$ cat src/rtl/apu_pkg.sv
// Shared definitions for the APU instruction sequencer: opcodes, instruction
// field positions and the sequencer state encoding.
package apu_pkg;

  localparam int OPC_MSB  = 31;
  localparam int OPC_LSB  = 28;
  localparam int CONV_MSB = 27;
  localparam int CONV_LSB = 22;
  localparam int BN_MSB   = 21;
  localparam int BN_LSB   = 16;
  localparam int LEN_MSB  = 15;
  localparam int LEN_LSB  = 0;

  localparam logic [3:0] OP_NOP        = 4'h0;
  localparam logic [3:0] OP_LAYER      = 4'h1;
  localparam logic [3:0] OP_WAIT       = 4'h2;
  localparam logic [3:0] OP_LAYER_WAIT = 4'h3;
  localparam logic [3:0] OP_END        = 4'hF;

  typedef enum logic [2:0] {
    ST_IDLE,
    ST_FETCH,
    ST_DECODE,
    ST_ISSUE,
    ST_WAIT_DONE,
    ST_FINISH
  } seq_state_e;

endpackage

$ cat src/rtl/apu_ir_decode.sv
// Combinational instruction splitter: breaks an IR word into its fields and
// flags whether the opcode is one the sequencer understands.
module apu_ir_decode
  import apu_pkg::*;
(
  input  logic [31:0] ir_word,
  output logic [3:0]  opcode,
  output logic [5:0]  conv_sel,
  output logic [5:0]  bn_sel,
  output logic [15:0] len,
  output logic        is_legal
);

  assign opcode   = ir_word[OPC_MSB:OPC_LSB];
  assign conv_sel = ir_word[CONV_MSB:CONV_LSB];
  assign bn_sel   = ir_word[BN_MSB:BN_LSB];
  assign len      = ir_word[LEN_MSB:LEN_LSB];

  always_comb begin
    case (opcode)
      OP_NOP, OP_LAYER, OP_WAIT, OP_LAYER_WAIT, OP_END: is_legal = 1'b1;
      default:                                          is_legal = 1'b0;
    endcase
  end

endmodule

$ cat src/rtl/apu_ir_sequencer.sv
// APU instruction sequencer: fetches IR words after a host start pulse, issues
// layer commands over valid/ready, waits on engine completion and reports done.
module apu_ir_sequencer
  import apu_pkg::*;
#(
  parameter int IR_DEPTH_LOG2 = 4
) (
  input  logic                     clk,
  input  logic                     rstn,
  input  logic                     apu_ready,
  input  logic                     abort,
  output logic                     ir_ram_ren,
  output logic [IR_DEPTH_LOG2-1:0] ir_ram_raddr,
  input  logic [31:0]              ir_ram_rdata,
  output logic                     cmd_valid,
  input  logic                     cmd_ready,
  output logic [5:0]               cmd_conv_sel,
  output logic [5:0]               cmd_bn_sel,
  output logic [15:0]              cmd_len,
  input  logic                     engine_done,
  output logic                     cal_cpl,
  output logic                     busy,
  output logic                     err
);

  seq_state_e state, state_nxt;

  logic [IR_DEPTH_LOG2-1:0] pc;
  logic [IR_DEPTH_LOG2-1:0] pc_one;
  logic                     pc_last;
  logic                     done_seen;
  logic                     pend_wait;

  logic                     accept;
  logic                     advance;
  logic                     pc_inc;
  logic                     set_err;
  logic                     consume_done;
  logic                     latch_cmd;

  logic                     cmd_valid_d;
  logic                     cal_cpl_d;
  logic                     busy_d;

  logic [3:0]               dec_opcode;
  logic [5:0]               dec_conv;
  logic [5:0]               dec_bn;
  logic [15:0]              dec_len;
  logic                     dec_legal;

  apu_ir_decode u_decode (
    .ir_word  (ir_ram_rdata),
    .opcode   (dec_opcode),
    .conv_sel (dec_conv),
    .bn_sel   (dec_bn),
    .len      (dec_len),
    .is_legal (dec_legal)
  );

  assign pc_one  = {{(IR_DEPTH_LOG2-1){1'b0}}, 1'b1};
  assign pc_last = (pc == {IR_DEPTH_LOG2{1'b1}});
  assign accept  = (state == ST_IDLE) && apu_ready;

  // NOTE: sequential state uses non-blocking assignments so every flop samples
  // pre-edge values regardless of process ordering.
  always_ff @(posedge clk or negedge rstn) begin
    if (!rstn) state <= ST_IDLE;
    else       state <= state_nxt;
  end

  // NOTE: every signal driven here gets a default first; a missed branch
  // would otherwise infer a latch.
  always_comb begin
    state_nxt    = state;
    advance      = 1'b0;
    pc_inc       = 1'b0;
    set_err      = 1'b0;
    consume_done = 1'b0;
    latch_cmd    = 1'b0;

    case (state)
      ST_IDLE:   if (apu_ready) state_nxt = ST_FETCH;
      ST_FETCH:  state_nxt = ST_DECODE;
      ST_DECODE: begin
        if (!dec_legal) begin
          set_err   = 1'b1;
          state_nxt = ST_FINISH;
        end else begin
          case (dec_opcode)
            OP_NOP:                  advance = 1'b1;
            OP_LAYER, OP_LAYER_WAIT: begin
              latch_cmd = 1'b1;
              state_nxt = ST_ISSUE;
            end
            OP_WAIT:                 state_nxt = ST_WAIT_DONE;
            default:                 state_nxt = ST_FINISH;
          endcase
        end
      end
      ST_ISSUE: begin
        if (cmd_ready) begin
          if (pend_wait) state_nxt = ST_WAIT_DONE;
          else           advance   = 1'b1;
        end
      end
      ST_WAIT_DONE: begin
        if (done_seen) begin
          consume_done = 1'b1;
          advance      = 1'b1;
        end
      end
      ST_FINISH: state_nxt = ST_IDLE;
      default:   state_nxt = ST_IDLE;
    endcase

    // Running off the end of the IR without an END is a program error.
    if (advance) begin
      if (pc_last) begin
        set_err   = 1'b1;
        state_nxt = ST_FINISH;
      end else begin
        pc_inc    = 1'b1;
        state_nxt = ST_FETCH;
      end
    end

    // Abort overrides everything; FINISH is already completing, so it just exits.
    if (abort && (state != ST_IDLE)) begin
      set_err      = 1'b1;
      pc_inc       = 1'b0;
      latch_cmd    = 1'b0;
      consume_done = 1'b0;
      state_nxt    = (state == ST_FINISH) ? ST_IDLE : ST_FINISH;
    end
  end

  always_comb begin
    ir_ram_ren   = (state == ST_FETCH);
    ir_ram_raddr = pc;
    cmd_valid_d  = (state_nxt == ST_ISSUE);
    cal_cpl_d    = (state_nxt == ST_FINISH);
    busy_d       = (state_nxt != ST_IDLE);
  end

  always_ff @(posedge clk or negedge rstn) begin
    if (!rstn) begin
      cmd_valid <= 1'b0;
      cal_cpl   <= 1'b0;
      busy      <= 1'b0;
    end else begin
      cmd_valid <= cmd_valid_d;
      cal_cpl   <= cal_cpl_d;
      busy      <= busy_d;
    end
  end

  always_ff @(posedge clk or negedge rstn) begin
    if (!rstn) begin
      pc           <= '0;
      err          <= 1'b0;
      done_seen    <= 1'b0;
      pend_wait    <= 1'b0;
      cmd_conv_sel <= '0;
      cmd_bn_sel   <= '0;
      cmd_len      <= '0;
    end else begin
      if (accept)      pc <= '0;
      else if (pc_inc) pc <= pc + pc_one;

      if (accept)       err <= 1'b0;
      else if (set_err) err <= 1'b1;

      // A fresh done pulse wins over consumption so back-to-back pulses survive.
      if (accept)                                  done_seen <= 1'b0;
      else if ((state != ST_IDLE) && engine_done)  done_seen <= 1'b1;
      else if (consume_done)                       done_seen <= 1'b0;

      if (latch_cmd) begin
        pend_wait    <= (dec_opcode == OP_LAYER_WAIT);
        cmd_conv_sel <= dec_conv;
        cmd_bn_sel   <= dec_bn;
        cmd_len      <= dec_len;
      end
    end
  end

endmodule
$ cat config.mk
export PLATFORM = ihp-sg13g2
export DESIGN_NAME = apu_ir_sequencer
export DESIGN_NICKNAME = d
export VERILOG_FILES = /design/src/rtl/apu_pkg.sv /design/src/rtl/apu_ir_decode.sv /design/src/rtl/apu_ir_sequencer.sv
export SDC_FILE = /design/constraint.sdc
export NUM_CORES = 1
export LEC_CHECK = 0
export BUFFER_PORTS_ARGS = -buffer_cell sg13g2_buf_2
export CORE_MARGIN = 20
export CORE_UTILIZATION = 45
export CTS_BUF_LIST = sg13g2_buf_8
export CTS_CLUSTER_SIZE = 8
export DETAILED_ROUTE_END_ITERATION = 7
export HOLD_SLACK_MARGIN = 0.12
export PLACE_DENSITY = 0.76
export SLEW_MARGIN = 20
export SYNTH_ARGS = -nofsm -noshare
export SYNTH_HDL_FRONTEND = slang
export SYNTH_HIERARCHICAL = 1
export SYNTH_SLANG_ARGS = --single-unit
$ cat constraint.sdc
create_clock -name clk -period 1.41 [get_ports clk]
set_input_delay 0.423 -clock clk [delete_from_list [all_inputs] [get_ports clk]]
set_output_delay 0.423 -clock clk [all_outputs]
set_load 0.02 [all_outputs]
[Word-level counts from Yosys, hierarchy flattened]
Index checks and enable logic that the tools add are counted.
Widths: inputs -> output; s select.
Word-level totals
  input port bits: 38
  word-level logic and storage cells: 74
  flip-flop bits (word level): 41
Cells by class
  add/sub/neg operators: 1
  equal/unequal tests: 12
  mux-type cells: 38
  reductions and logical operators: 12
Operator list (count)
  $mux 1: 25
  $mux 3: 8
  $pmux 3 s5: 1
  $eq 3x2->1 const B: 3
  $eq 3x3->1 const B: 3
  $pmux 3 s3: 1
  $reduce_bool 3->1: 3
  $eq 4x2->1 const B: 2
  $eq 4x4->1 const B: 2
  $mux 4: 2
  $reduce_or 5->1: 1
  $add 4x1->4 const B: 1
  $eq 4x1->1 const B: 1
  $logic_not 4->1: 1
  $reduce_bool 2->1: 2
  $eq 3x1->1 const B: 1
  $logic_and 1x1->1: 3
  $logic_not 3->1: 1
  $pmux 1 s3: 1
  $reduce_or 2->1: 1

[Longest topological paths before layout]
  word-level depth: 10
  depth in mapped cells: 8

[Modules after synthesis]
The synthesis kept the hierarchy.
Modules (own cells, without submodules)
  apu_ir_sequencer: cells each 157, times used 1, area an instance 3392.9 um^2, seq. area each 2008.5 um^2
  apu_ir_decode: cells each 34, times used 1, area an instance 252.2 um^2, seq. area each 0.0 um^2

[Worst setup path after synthesis]
OpenSTA, ideal clock, no wires.
  path kind: input to register
  from: input port ir_ram_rdata[29]
  to: register pc[1], in the netlist ir_ram_raddr[1]
  cell stages on the path: 8
  data required time: 1.281 ns
  setup time: 0.129 ns
  slack: 0.060 ns
  data arrival time: 1.221 ns
  cells stage by stage: nand4_1 > o21ai_1 > inv_1 > nor4_2 > a221oi_1 > nor3_1 > xnor2_1 > nor2_1
Between the ends
  cells in the longest elaborated chain, start to end: 8
Ends and longest elaborated chain
  start, declared: RTL line apu_ir_sequencer.sv:14  | input logic [31:0] ir_ram_rdata,
  $eq 4x2->1 (tied with other cells): RTL line apu_ir_decode.sv:20  | case (opcode)
  $reduce_or 5->1 (*): RTL line apu_ir_decode.sv:20
  $mux 1 (*): RTL line apu_ir_decode.sv:20
  via dec_legal: RTL line apu_ir_sequencer.sv:49  | logic dec_legal;
  $mux 1 (*): RTL line apu_ir_sequencer.sv:85  | if (!dec_legal) begin
  $pmux 1 s3 (*): RTL line apu_ir_sequencer.sv:81  | case (state)
  $mux 1 (*): RTL line apu_ir_sequencer.sv:117  | if (advance) begin
  $mux 1 (*): RTL line apu_ir_sequencer.sv:128  | if (abort && (state != ST_IDLE)) begin
  $reduce_bool 2->1 (no source line) (*)
  end signal, assigned: RTL line apu_ir_sequencer.sv:168  | else if (pc_inc) pc <= pc + pc_one;
  end, declared: RTL line apu_ir_sequencer.sv:28  | logic [IR_DEPTH_LOG2-1:0] pc;
The timed path passes the listed nets; every way through them passes the cells marked *.
A chain may end at the register's enable or synchronous reset.

[Worst setup path in the final report]
  from: input port ir_ram_rdata[29]
  to: register cmd_bn_sel[5]
Between the ends
  cells in the longest elaborated chain, start to end: 6
Ends and longest elaborated chain
  $eq 4x2->1 (tied with other cells): RTL line apu_ir_decode.sv:20
  $reduce_or 5->1 (*): RTL line apu_ir_decode.sv:20
  $mux 1 (*): RTL line apu_ir_decode.sv:20
  via dec_legal: RTL line apu_ir_sequencer.sv:49
  $mux 1 (*): RTL line apu_ir_sequencer.sv:85
  $mux 1 (*): RTL line apu_ir_sequencer.sv:81
  $mux 1 (*): RTL line apu_ir_sequencer.sv:128
  end signal, assigned: RTL line apu_ir_sequencer.sv:181  | cmd_bn_sel <= dec_bn;
  end, declared: RTL line apu_ir_sequencer.sv:18  | output logic [5:0] cmd_bn_sel,
Marks and branches as above.

==> out/metrics.cfg <==
[global_route]
grt_overflow=0
grt_start_max_net_pins=9
grt_pass1_wl_mm=10.6
track_usage=0.0583
grt_pass1_vias=1567
antenna_found_initial=0

[drt]
ant_nets=0
drtPass1Iterations=4
drt-total-wl_mm=7.12
dr_wl_metal4_um=161
routed-wl-metal3_mm=3.07
vias_per_cell=5.33
vias=1488
drc=0
routedWlPerCell_um=25.5
wl_metal2_mm=3.88
drt-initial-drc-count=104

[setup_path]
reg2reg_depth=8
r2r-end=cmd_bn_sel[5]$_DFFE_PN0P_
timing.reg2reg.setup_slack_ns=0.19
worstPathMaxFanout=5
worstSetupPathType=input pin to flip-flop
rr_startpoint=state[2]$_DFF_PN0_
cp-end-kind=flip-flop
worstPathRequired_ns=1.47
worst-endpoint-arrival_ns=1.49
start_kind=input pin

[timing]
max_freq_mhz=695
fin_ws_ns=-0.0281
rsz0062_at_grt=yes
clock_skew_ns=0.00232
drv_slew=0
finalCritPeriodShare=1.02
max_slew_margin=0.865
setup_viol=5
worst_pin_slew_ns=0.337
finalHoldViolations=0
finalCriticalPeriod_ns=1.44
drv_fanout=0

[synth]
yosys_warnings=4
syn_area_um2=3650
synth-seq-cells=41
yosysMostFrequentCell=dfrbpq_1
synthFlopType=dfrbpq_1
yosysTopAreaCell=dfrbpq_1
yosysSeqAreaShare=0.551
synth_commonest_cells=dfrbpq_1 (41), buf_1 (32), mux2_1 (28)
yosys.cell_types.count=32
synthesis.nets=229
yosys-top-cells-area=dfrbpq_1 (55%), mux2_1 (14%), buf_1 (6.4%)
synthCells=191
synth_area_per_cell_um2=19.1
yosysTopAreaCellShare=0.551

[status]
run_status=complete, but fails checks
failed_checks=negative setup slack

[cells_and_area]
multi_input_area_um2=1270
drive_gt1_frac=0.394
post-route-util=0.603
final_cell_area_um2=4700
seq_area_um2=2010
fill_cells=400
antennaDiodeCount=0
syn2layout_area_growth_pct=29.0
nets=312

[floorplanning]
die_x_um=130
ios=75
die_area_um2=16900
num_rows=23
core_um2=7800
dieHeight_um=130
n_tap_cell=0
initial_core_util=0.467

[placement]
placed_area_um2=4160
hpwl_mm=5.59
io_buffers=74
gp_congestion=0.530

[clock_tree]
htreeDepth=3
clkLatencyLatePin_ns=0.17
numCtsBuffers=9
cts_buffer_depth=2
tritoncts=built
cts_sinks=41
root_buffer=buf_8
postCtsHoldBufs=0
clk_pin_slew_worst_paths_ns=0.03

[pwr]
vdd_ir_drop_max_mv=5.33
p_leak_uw=0.231
p_per_area_nw_per_um2=777

[run]
drv_cap=0

[min_path]
hp-class=flip-flop to flip-flop
min_to=pend_wait$_DFFE_PN0P_
worstHoldStart=pend_wait$_DFFE_PN0P_
holdPathStages=2

## logic make-up after synthesis
kind of cell	synth area share
xor+xnor	0.0119
mux	0.139
simple gates	0.137
flops	0.551
buf+inv	0.112
compound gates	0.0478
## worst max path at each step
stage	startpoint	to	slack, ns	depth (start not counted)
6_report	ir_ram_rdata[29]	cmd_bn_sel[5]$_DFFE_PN0P_	-0.03	11
5_1_grt	ir_ram_rdata[29]	state[0]$_DFF_PN0_	-0.10	11
4_1_cts	ir_ram_rdata[29]	ir_ram_raddr[1]$_DFFE_PN0P_	-0.01	9
3_5_place_dp	ir_ram_rdata[29]	ir_ram_raddr[1]$_DFFE_PN0P_	-0.16	9
3_3_place_gp	ir_ram_rdata[29]	cmd_len[8]$_DFFE_PN0P_	-0.1	8
2_1_floorplan	ir_ram_rdata[29]	ir_ram_raddr[1]$_DFFE_PN0P_	0.06	8
## area by class of cell
class,count,area share
inverters,9,0.0108
flip-flops and latches,41,0.427
clock buffers,9,0.0451
multi-input cells,103,0.270
clock inverters,7,0.00810
repair buffers,110,0.239
## state kept, by name, summed over array words and instances, names as in the netlist, 3 cells and up
| signal | flops |
|---|---|
| cmd_len | 16 |
| ir_ram_raddr | 4 |
| cmd_conv_sel | 6 |
| cmd_bn_sel | 6 |
| state | 3 |
## power by group
part           internal, uW  switching (uW)
Clock                   483             311
Combinational           395             459
Sequential             1900             109
## cell usage in the layout (no fill, tap or decap), types with 2 or more instances in the layout
master    instances
buf_2            74
dfrbpq_1         41
mux2_1           28
buf_1            25
buf_8            18
inv_1            15
nor2_1            9
nand3_1           8
nand2_1           8
o21ai_1           8
nand2b_1          5
a21oi_1           4
nor2_2            4
nor3_2            3
nor3_1            3
a21oi_2           3
xnor2_1           3
and2_1            2
nor2b_2           2
or2_1             2
## per-layer routing
layer	global-route usage	part of all wire
Metal3	0.0884	0.43
Metal5	0	0
Metal4	0.000277	0.023
Metal2	0.153	0.55
## what timing repair did
action	in CTS	in global routing
endpoints found under the setup margin	1	36
gates resized for setup	0	25
setup buffers	1	10
pin swaps	1	9
## worst max-delay path, cell delays in order
cell      delay [ns]
buf_16          0.05
nand4_1         0.11
o21ai_1         0.08
buf_1           0.10
and2_1          0.10
nand3_1         0.10
nand2b_2        0.15
buf_8           0.10
buf_1           0.07
buf_2           0.08
mux2_1          0.12
## stage by stage
stage	hold WS [ns]	setup slack (ns)	setup TNS, ns	total power (uW)	std cells
4_1_cts	0.313	-0.0103	-0.0173	3620	269
3_3_place_gp	0.299	-0.0975	-2.81	2790	252
2_1_floorplan	0.274	0.0600	0	2590	191
5_1_grt	0.322	-0.104	-1.73	3830	279
3_5_place_dp	0.305	-0.155	-4.52	2810	252
6_report	0.309	-0.0281	-0.0797	3660	279
(Power assumes the default switching activity.)
